<file path="src/rtl/core_pkg.sv">
// Shared core definitions: opcode classes, condition codes, ID-stage state.
package core_pkg;

    localparam logic [4:0] NOP_OPCODE = 5'b11111;

    localparam logic [2:0] DP_REG = 3'b000;
    localparam logic [2:0] DP_IMM = 3'b001;
    localparam logic [2:0] LS_IMM = 3'b010;
    localparam logic [2:0] LS_REG = 3'b011;
    localparam logic [2:0] BRANCH = 3'b101;

    localparam logic [3:0] OP_MOV = 4'b1101;
    localparam logic [3:0] OP_MVN = 4'b1111;

    typedef enum logic {
        RUN,
        STALL
    } id_state_t;

    typedef enum logic [3:0] {
        EQ, NE, CS, CC, MI, PL, VS, VC,
        HI, LS, GE, LT, GT, LE, AL, NV
    } cond_t;

endpackage

</file>
<file path="src/rtl/cond_check.sv">
// Condition-code evaluator: NZCV flags against a 4-bit condition field.
module cond_check
    import core_pkg::*;
(
    input  logic [3:0] flags,
    input  logic [3:0] cond,
    output logic       pass
);

    logic n, z, c, v;

    assign {n, z, c, v} = flags;

    always_comb begin
        pass = 1'b0;
        unique case (cond_t'(cond))
            EQ: pass = z;
            NE: pass = ~z;
            CS: pass = c;
            CC: pass = ~c;
            MI: pass = n;
            PL: pass = ~n;
            VS: pass = v;
            VC: pass = ~v;
            HI: pass = c & ~z;
            LS: pass = ~c | z;
            GE: pass = (n == v);
            LT: pass = (n != v);
            GT: pass = ~z & (n == v);
            LE: pass = z | (n != v);
            AL: pass = 1'b1;
            NV: pass = 1'b0;
        endcase
    end

endmodule

</file>
<file path="src/rtl/id_decode_issue.sv">
// ID-stage decode/issue: IF/ID register, field split, load-use stall, flush.
// Define ID_COND_EVAL_EN to turn failing conditional instructions into bubbles.
module id_decode_issue
    import core_pkg::*;
#(
    parameter int STALL_CYCLES = 1
) (
    input  logic        clk,
    input  logic        reset,
    input  logic [31:0] IF_instr,
    input  logic        IF_valid,
    input  logic [3:0]  EXE_Rd_num,
    input  logic        EXE_load,
    input  logic        branch_taken,
    input  logic [3:0]  flags,
    input  logic [31:0] RF_A,
    input  logic [31:0] RF_B,
    output logic [3:0]  Rn_num,
    output logic [3:0]  Rm_num,
    output logic [31:0] ID_A,
    output logic [31:0] ID_B,
    output logic [11:0] ID_immed,
    output logic [4:0]  ID_Opcode,
    output logic [3:0]  ID_Rd_num,
    output logic [2:0]  ID_I_cmd,
    output logic        ID_S,
    output logic        ID_valid,
    output logic        IF_stall
);

    logic [31:0] ir;
    logic        ir_valid;
    id_state_t   state, state_n;
    logic [1:0]  cnt, cnt_n;

    logic [2:0]  i_cmd;
    logic [3:0]  dp_op;
    logic [4:0]  opcode;
    logic        is_ls, is_dp, store;
    logic        uses_rn, uses_rm;
    logic        cond_pass, live, hazard, issue;

    assign i_cmd = ir[27:25];
    assign dp_op = ir[24:21];
    assign is_ls = (i_cmd[2:1] == 2'b01);
    assign is_dp = (i_cmd[2:1] == 2'b00);
    assign store = is_ls & ~ir[20];

    // Stores read their data register through the Rm port.
    assign Rn_num = ir[19:16];
    assign Rm_num = store ? ir[15:12] : ir[3:0];

    assign opcode = is_ls ? {1'b1, ir[24:22], ir[20]}
                          : {1'b0, dp_op};

    assign uses_rn = ~(is_dp & ((dp_op == OP_MOV) | (dp_op == OP_MVN)));
    assign uses_rm = (i_cmd == DP_REG) | (i_cmd == LS_REG) | store;

`ifdef ID_COND_EVAL_EN
    cond_check u_cond_check (
        .flags (flags),
        .cond  (ir[31:28]),
        .pass  (cond_pass)
    );
`else
    logic unused_cond;
    assign unused_cond = ^{flags, ir[31:28]};
    assign cond_pass   = 1'b1;
`endif

    assign live   = ir_valid & cond_pass;
    assign hazard = live & EXE_load &
                    ((uses_rn & (Rn_num == EXE_Rd_num)) |
                     (uses_rm & (Rm_num == EXE_Rd_num)));

    always_comb begin
        state_n  = state;
        cnt_n    = cnt;
        issue    = 1'b0;
        IF_stall = 1'b0;
        if (branch_taken) begin
            state_n = RUN;
            cnt_n   = 2'd0;
        end else begin
            unique case (state)
                RUN: begin
                    if (hazard) begin
                        IF_stall = 1'b1;
                        if (STALL_CYCLES > 1) begin
                            state_n = STALL;
                            cnt_n   = 2'(STALL_CYCLES - 2);
                        end
                    end else begin
                        issue = live;
                    end
                end
                STALL: begin
                    IF_stall = 1'b1;
                    if (cnt == 2'd0) state_n = RUN;
                    else             cnt_n   = cnt - 2'd1;
                end
            endcase
        end
    end

    assign ID_valid  = issue;
    assign ID_Opcode = issue ? opcode : NOP_OPCODE;
    assign ID_S      = issue & ir[20];
    assign ID_I_cmd  = issue ? i_cmd : 3'd0;
    assign ID_Rd_num = issue ? ir[15:12] : 4'd0;
    assign ID_immed  = issue ? ir[11:0] : 12'd0;
    assign ID_A      = RF_A;
    assign ID_B      = RF_B;

    always_ff @(posedge clk or posedge reset) begin
        if (reset) begin
            ir       <= 32'd0;
            ir_valid <= 1'b0;
            state    <= RUN;
            cnt      <= 2'd0;
        end else begin
            state <= state_n;
            cnt   <= cnt_n;
            if (!IF_stall) begin
                ir       <= IF_instr;
                ir_valid <= IF_valid;
            end
        end
    end

endmodule

</file>
<file path="config.mk">
export PLATFORM = ihp-sg13g2
export DESIGN_NAME = id_decode_issue
export DESIGN_NICKNAME = d
export VERILOG_FILES = /design/src/rtl/core_pkg.sv /design/src/rtl/cond_check.sv /design/src/rtl/id_decode_issue.sv
export SDC_FILE = /design/constraint.sdc
export NUM_CORES = 1
export LEC_CHECK = 0
export BUFFER_PORTS_ARGS = -buffer_cell sg13g2_buf_2
export CAP_MARGIN = 10
export CORE_MARGIN = 25
export CORE_UTILIZATION = 44
export CTS_BUF_LIST = sg13g2_buf_8
export CTS_CLUSTER_DIAMETER = 100
export CTS_CLUSTER_SIZE = 4
export DETAILED_ROUTE_END_ITERATION = 8
export MAX_ROUTING_LAYER = Metal4
export PLACE_DENSITY = 0.94
export SKIP_CTS_REPAIR_TIMING = 1
export SLEW_MARGIN = 20
export SYNTH_ARGS = -nofsm -noshare
export SYNTH_HDL_FRONTEND = slang
export SYNTH_SLANG_ARGS = --single-unit
</file>
<file path="constraint.sdc">
create_clock -name clk -period 4.75 [get_ports clk]
set_clock_uncertainty 0.2 [all_clocks]
set_input_delay 0.475 -clock clk [delete_from_list [all_inputs] [get_ports clk]]
set_output_delay 0.475 -clock clk [all_outputs]
set_load 0.02 [all_outputs]
</file>
# Yosys cells after proc, flatten, opt, wreduce, memory -nomap -nowiden
# Index checks and enable logic that the tools add are counted.
# op_classes
n_reduce_logical	5
n_bitwise	14
n_mux	18
add_sub_neg	1
n_eq_ne	7
# op_table
cell	n
$mux 12	1
$mux 5	2
$eq 4x4->1	2
$eq 4x4->1 const B	2
$mux 1	8
$mux 4	2
$and 1x1->1	7
$mux 2	3
$logic_not 2->1	2
$or 1x1->1	4
$eq 3x2->1 const B	1
$logic_not 3->1	1
$mux 3	1
$not 1->1	3
$eq 2x1->1 const B	1
$ne 2x2->1 const B	1
$pmux 1 s2	1
$reduce_and 2->1	1
$reduce_bool 2->1	1
$sub 2x1->2 const B	1
# totals
output_inout_bits	99
inputBits	109
elab_cells	49
regBits	32

# Longest topological paths before layout
# Gate-level depths: netlist of run 1.
# logic_depth
word_depth	11
depth_mapped	9

# Least setup slack after synthesis of run 1
# Ideal clock, no wire load.
# synth_timing
path_type	input to output
from	in EXE_Rd_num[3]
to	out ID_Rd_num[1]
cell_stages	7
path_slack_ns	2.687
arrival_ns	1.388
n_path_buf	1
t_required_ns	4.075
path_cell_list	inv_1 -> nor4_1 -> nor3_1 -> and2_1 -> a21oi_1 -> buf_1 -> and2_1
# synth_via
elab_chain_len	8
word_cells_on_any_way	10
classes_between	2 x eq/ne; 4 x mux; 4 x bitwise
# synth_rtl
item	line	text
start: declaration	id_decode_issue.sv:12	input logic [3:0] EXE_Rd_num,
$eq 4x4->1, on equally long branches	id_decode_issue.sv:73, id_decode_issue.sv:74	
$and 1x1->1, on equally long branches	id_decode_issue.sv:73, id_decode_issue.sv:74	
$or 1x1->1 *	id_decode_issue.sv:73	((uses_rn & (Rn_num == EXE_Rd_num)) |
$and 1x1->1 *	id_decode_issue.sv:72	assign hazard = live & EXE_load &
$mux 1 *	id_decode_issue.sv:87	if (hazard) begin
$mux 1 *	id_decode_issue.sv:85	unique case (state)
$mux 1 *	id_decode_issue.sv:81	if (branch_taken) begin
named net ID_valid	id_decode_issue.sv:27	output logic ID_valid,
$mux 4 *	id_decode_issue.sv:110	assign ID_Rd_num = issue ? ir[15:12] : 4'd0;
end: declaration	id_decode_issue.sv:24	output logic [3:0] ID_Rd_num,
# The timed path passes the listed nets; every way through them passes the cells marked *.

# Final worst setup path of run 1
# layout_timing
from	reg ir[26]
to	out ID_immed[6]
# layout_via
elab_chain_len	11
word_cells_on_any_way	19
classes_between	3 x eq/ne; 5 x mux; 9 x bitwise; 2 x reduce/logical
# layout_rtl
item	line	text
start: declaration	id_decode_issue.sv:31	logic [31:0] ir;
start signal: assignment	id_decode_issue.sv:125	ir <= IF_instr;
$eq 2x1->1	id_decode_issue.sv:45	assign is_ls = (i_cmd[2:1] == 2'b01);
$and 1x1->1	id_decode_issue.sv:47	assign store = is_ls & ~ir[20];
$mux 4	id_decode_issue.sv:51	assign Rm_num = store ? ir[15:12] : ir[3:0];
$eq 4x4->1	id_decode_issue.sv:74	(uses_rm & (Rm_num == EXE_Rd_num)));
$and 1x1->1	id_decode_issue.sv:74	
$or 1x1->1 *	id_decode_issue.sv:73	
$and 1x1->1 *	id_decode_issue.sv:72	
$mux 1 *	id_decode_issue.sv:87	
$mux 1 *	id_decode_issue.sv:85	
$mux 1 *	id_decode_issue.sv:81	
$mux 12 *	id_decode_issue.sv:111	assign ID_immed = issue ? ir[11:0] : 12'd0;
end: declaration	id_decode_issue.sv:22	output logic [11:0] ID_immed,
# Every way passes the cells marked *; elsewhere a longest branch is shown, timed or not.

==> results of run 1 <==
-- routing by layer --
layer / vias up / part of all wire / track usage
Metal1: 769 / - / -
Metal2: 656 / 0.48 / 0.122
Metal3: 63 / 0.49 / 0.0985
Metal4: 0 / 0.033 / 0.00703
Metal5: - / 0 / -
-- power groups by stage --
stage | Clock [µW] | Combinational, µW | Sequential, µW
5_1_grt | 229 | 74.7 | 380
6_report | 213 | 68.7 | 379
3_5_place_dp | 0 | 69.1 | 381
2_1_floorplan | 0 | 69.6 | 378
4_1_cts | 218 | 69.4 | 379
3_3_place_gp | 0 | 67.0 | 381
-- through the flow --
step / util / setup WS [ps] / hold slack [ps]
floorplan: - / 2690 / 66.7
finish: 0.505 / 2020 / 108
global route: 0.505 / 1770 / 128
global placement: 0.478 / 2090 / 82.2
detailed placement: 0.478 / 1990 / 107
CTS: 0.505 / 2000 / 114
-- cells by family (layout without fill, tap and decap cells) --
logic type / count (synthesis) / count (layout)
muxes: 30 / 30
xor gates and xnor gates: 4 / 4
AOI/OAI and AO/OA: 16 / 16
and+or+nand+nor: 70 / 70
buffers and inverters: 80 / 99
DFF: 32 / 32
-- final cells by class --
cell class                      count  area [µm²]
Clock buffer                        9         212
Fill cell                         448        3880
Inverter                            6        34.5
Multi-Input combinational cell    120        1410
Sequential cell                    32        1570
Timing Repair Buffer               84         738
-- worst max-delay path: cells and delay by family (launching register included) --
| family | cells | cell delay, ps |
|---|---|---|
| compound gates | 2 | 400 |
| simple gates | 4 | 570 |
| flops | 1 | 250 |
| buf+inv | 4 | 660 |
-- path summary, 6_finish.rpt --
check / start / end / slack, ps / cells after the start
setup / recovery: ir[26] / ID_immed[6] / 2020 / 10
hold / removal: cnt[1] / cnt[1] / 110 / 2
setup reg to reg: ir[26] / ir[25] / 2090 / 9
hold reg to reg: cnt[1] / cnt[1] / 110 / 2
max in group asynchronous: reset / cnt[0] / 3440 / 4
min in group asynchronous: reset / ir[11] / 430 / 2
-- Yosys cell counts --
cell type  number  area (µm²)
and2_1         23         209
buf_1          70         508
and3_1          1        12.7
nor3_1          4        36.3
or4_1           1        14.5
buf_8           1        23.6
nor2b_2         1        12.7
mux2_1         25         454
inv_1           5        27.2
nand3_1         5        45.4
mux2_2          5        99.8
dfrbpq_1       32        1570
nand2b_2        1        14.5
or2_1           1        9.07
a22oi_1         2        21.7
buf_4           1        14.5
xnor2_1         1        14.5
nor2_1          7        50.8
nand2_1         5        36.3
buf_16          2        90.7
xor2_1          3        43.5
and4_1          2        29.0
nor4_1          3        32.7
a21oi_1         6        54.4
nor2b_1         4        36.3
o21ai_1         8        72.6
inv_2           1        7.26
nand2b_1       10        90.7
nand4_1         2        21.8
-- sequential cells by signal, indices dropped and copies added (netlist names) --
signal    flops
ir_valid      1
state         1
ir           28
cnt           2
==> out/qor.csv, run 1 <==
stage,metric,value,unit
outcome,status,"finished, final reports clean",
cells_and_area,final_common_cell,buf_2,
pwr,p_clk_frac,0.323,
clocking,ctsRootBufferMaster,buf_8,
worst_setup_path,cp_slowest_cell,a21oi_1,
clocking,insertion_delay,170,ps
routing,wl_metal3,3990,µm
clocking,cts_tree,done,
timing,period_minus_slack,2730,ps
pwr,ir_drop,1520,µV
placement,port_buffers,71,
global_route,grt_pass1_vias,1626,
global_route,grt_max_degree,9,
die,ios,208,
die,rows,23,
cells_and_area,mostFrequentLayoutCells,"71 x buf_2, 32 x dfrbpq_1, 25 x mux2_1",
yosys,synth_comb_area_leader,buffers and inverters,
die,dieWidth,141,µm
timing,period_share,0.575,
worst_setup_path,worstSetupPathType,reg -> out,
global_route,overflow,0,
die,coreArea,7850,µm²
timing,rsz0062_at_grt,false,
routing,drc,0,
die,die_y,141,µm
timing,hold_viol,0,
pwr,sw_frac_of_total,0.177,
placement,place_hpwl,6780,µm
global_route,grt_pass1_wl,11600,µm
routing,wl_metal2,3860,µm
pwr,pwr_density_cell,167,nW/µm²
worst_setup_path,end_kind,primary output,
worst_setup_path,path_cells,nor2b_2 -> nand3_1 -> a21oi_1 -> nor4_1 -> a21oi_1 -> buf_1 -> buf_1 -> buf_1 -> and2_1 -> buf_2,
routing,vias,1488,
worst_setup_path,cp_max_fo,8,
job,cap_violations,0,
min_path,min_path_type,reg -> reg,
yosys,syn_inst,232,
yosys,syn-num-nets,341,
pwr,pwr-share-seq,0.573,
placement,dp.cells,242,
routing,drt_iter0_drc,40,
pwr,intPower,544,µW
cells_and_area,fin_nets,362,
timing,max_slew_margin,0.789,
clocking,cts-buffers-inserted,9,
pwr,p_comb_frac,0.104,
cells_and_area,final_area,3960,µm²
placement,place_congestion,0.707,
timing,timing.setup.tns,0,ps
worst_setup_path,required,4070,ps
yosys,ys_seq_area_frac,0.429,
yosys,synth_compound_area_frac,0.0407,
routing,totalWireLength,8120,µm
worst_setup_path,worstPathArrival,2060,ps
yosys,synth_xor_area_frac,0.0159,
die,tapCellCount,0,
yosys,synthesis.area,3650,µm²
cells_and_area,drive_above_1_share,0.351,
routing,ant_nets,0,
global_route,grt_use_total,0.0779,
cells_and_area,diodes,0,
routing,routedWlPerCell,32.3,µm
clocking,cts_sinks,32,
worst_setup_path,cp-start-kind,flip-flop,
timing,setup_violations,0,
clocking,h-tree-depth,3,
yosys,syn_avg_cell_area,15.7,µm²
cells_and_area,stdcell_count,251,
yosys,ys_ff_latch,32,
yosys,synth_cell_type_count,29,
yosys,yosys_warnings,1,
yosys,synth.area.mux_share,0.152,
timing,slew_violations,0,
clocking,path_clk_slew,20,ps
placement,place_area,3750,µm²
worst_setup_path,cp_slowest_stage_delay,280,ps
routing,viasPerCell,5.93,
routing,drtPass1Iterations,4,
pwr,power,661,µW
routing,dr_wl_metal4,269,µm
die,start_util,0.465,
die,dieArea,19900,µm²
timing,max_freq,0.366,GHz
timing,drv_fanout,0,
timing,worst_slew_pin_slew,530,ps
pwr,p_leak,0.269,µW
pwr,switchingPower,117,µW
worst_setup_path,cp_common_cell,buf_1,
yosys,synth-simple-area-share,0.178,
cells_and_area,area_growth,8.60,%
clocking,cts_max_path_buffers,2,
global_route,antenna_found_initial,0,
No activity file was read; power rests on OpenSTA's default activity.
==> run 2: changes to the inputs <==
Settings changed: CORE_UTILIZATION 44 to 41, PLACE_DENSITY 0.94 to 0.88.
Clock period 4.75 ns to 2.65 ns, I/O delays scaled along.
==> out/qor.csv, run 2 (synthesis results as in run 1) <==
stage,metric,value,unit,change
outcome,status,"finished, final reports clean",,
global_route,grt_use_total,0.0700,,-0.00792
global_route,grt_max_degree,9,,unchanged
cells_and_area,diodes,0,,unchanged
clocking,h-tree-depth,3,,unchanged
die,coreArea,8490,µm²,+8.2%
min_path,min_path_type,in -> reg,,
clocking,cts_tree,done,,
timing,max_slew_margin,0.855,,+0.0664
worst_setup_path,cp_slowest_stage_delay,300,ps,+20 ps
worst_setup_path,end_kind,primary output,,
job,cap_violations,0,,unchanged
pwr,pwr_density_cell,297,nW/µm²,+78%
global_route,grt_pass1_wl,11300,µm,-2.5%
clocking,cts_sinks,32,,unchanged
pwr,p_leak,0.308,µW,+15%
timing,period_minus_slack,2220,ps,
timing,period_share,0.840,,
worst_setup_path,cp_slowest_cell,a21oi_1,,
die,ios,208,,unchanged
clocking,insertion_delay,170,ps,about the same
global_route,overflow,0,,unchanged
die,die_y,144,µm,+2.3%
die,dieArea,20800,µm²,+4.7%
clocking,path_clk_slew,20,ps,about the same
global_route,antenna_found_initial,0,,unchanged
routing,routedWlPerCell,30.9,µm,-4.4%
worst_setup_path,worstPathArrival,1760,ps,-300 ps
timing,slew_violations,0,,unchanged
routing,vias,1517,,+1.9%
worst_setup_path,required,2180,ps,-1890 ps
placement,place_congestion,0.723,,+2.3%
cells_and_area,drive_above_1_share,0.351,,unchanged
routing,drt_iter0_drc,81,,+100%
clocking,cts_max_path_buffers,2,,unchanged
die,dieWidth,144,µm,+2.3%
die,start_util,0.430,,-0.0354
routing,totalWireLength,7760,µm,-4.4%
timing,max_freq,0.449,GHz,
routing,drtPass1Iterations,4,,unchanged
worst_setup_path,worstSetupPathType,reg -> out,,
routing,ant_nets,0,,unchanged
placement,place_area,3750,µm²,unchanged
timing,hold_viol,0,,unchanged
cells_and_area,fin_nets,362,,unchanged
placement,place_hpwl,6490,µm,-4.2%
cells_and_area,fillCellCount,508,,+13%
worst_setup_path,cp_max_fo,8,,unchanged
cells_and_area,final_area,3960,µm²,unchanged
worst_setup_path,path_cells,nand2b_2 -> o21ai_1 -> and3_1 -> nor4_1 -> a21oi_1 -> buf_1 -> and2_1 -> buf_2,,
timing,timing.setup.tns,0,ps,unchanged
worst_setup_path,cp-start-kind,flip-flop,,
cells_and_area,top_register,ir,,
cells_and_area,mostFrequentLayoutCells,"71 x buf_2, 32 x dfrbpq_1, 25 x mux2_1",,
global_route,grt_pass1_vias,1608,,-1.1%
timing,setup_violations,0,,unchanged
routing,drc,0,,unchanged
cells_and_area,largest_reg_flops,28,,unchanged
cells_and_area,final_common_cell,buf_2,,
routing,viasPerCell,6.04,,+1.9%
timing,drv_fanout,0,,unchanged
die,tapCellCount,0,,unchanged
clocking,cts-buffers-inserted,9,,unchanged
timing,rsz0062_at_grt,false,,
cells_and_area,largest_registers,"ir: 28 flops, cnt: 2 flops",,
die,rows,24,,+4.3%
timing,worst_slew_pin_slew,364,ps,-166 ps
cells_and_area,area_growth,8.60,%,unchanged
clocking,ctsRootBufferMaster,buf_8,,
placement,port_buffers,71,,unchanged
pwr,ir_drop,2360,µV,+55%
==> run 2: cell counts in the layout (fill, tap and decap cells not counted) <==
No cell type changed its count.
==> run 2: power breakdown <==
part	internal (µW)	switching [µW]	total [µW]
Sequential	665	14.0	679
Combinational	61.3	61.1	122
Clock	248	129	377
==> run 2: path summary, 6_finish.rpt <==
| kind | from | endpoint | slack, ps | depth (start not counted) |
|---|---|---|---|---|
| min in group asynchronous | reset | ir[7] | 260 | 2 |
| max | ir[27] | ID_immed[11] | 430 | 8 |
| min | branch_taken | cnt[0] | 40 | 2 |
| min reg2reg | cnt[1] | cnt[1] | 100 | 2 |
| max reg2reg | ir[27] | ir[24] | 530 | 8 |
| max in group asynchronous | reset | ir[22] | 1460 | 4 |
==> run 2: layout make-up <==
| cell class | count | area, µm² | share of cell area |
|---|---|---|---|
| flip-flops and latches | 32 | 1570 | 0.395 |
| multi-input cells | 120 | 1410 | 0.356 |
| clock buffers | 9 | 212 | 0.0535 |
| inverters | 6 | 34.5 | 0.00870 |
| repair buffers | 84 | 738 | 0.186 |
==> run 2: worst max-delay path: cells and delay by family, from the launching register on <==
kind                   cells  cell delay [ps]
buffers and inverters      2              320
flip-flops                 1              240
AND/OR/NAND/NOR            4              540
AO/OA/AOI/OAI              2              490
==> run 2: metrics by stage <==
step | instances | utilization | total power [µW] | hold slack [ps] | setup WS [ps]
4_1_cts | 251 | 0.467 | 1180 | 39.2 | 454
3_5_place_dp | 242 | 0.442 | 806 | 92.0 | 575
3_3_place_gp | 242 | 0.442 | 802 | 82.5 | 630
6_report | 251 | 0.467 | 1180 | 44.9 | 425
2_1_floorplan | 232 | - | 802 | 66.7 | 892
5_1_grt | 251 | 0.467 | 1220 | 39.7 | 260
==> run 2: metal layers <==
layer   GRT usage  vias up  wire [µm]
Metal3     0.0833       80       3770
Metal5          -        -          0
Metal2      0.118      673       3750
Metal4    0.00516        0        234
Metal1          -      764          -
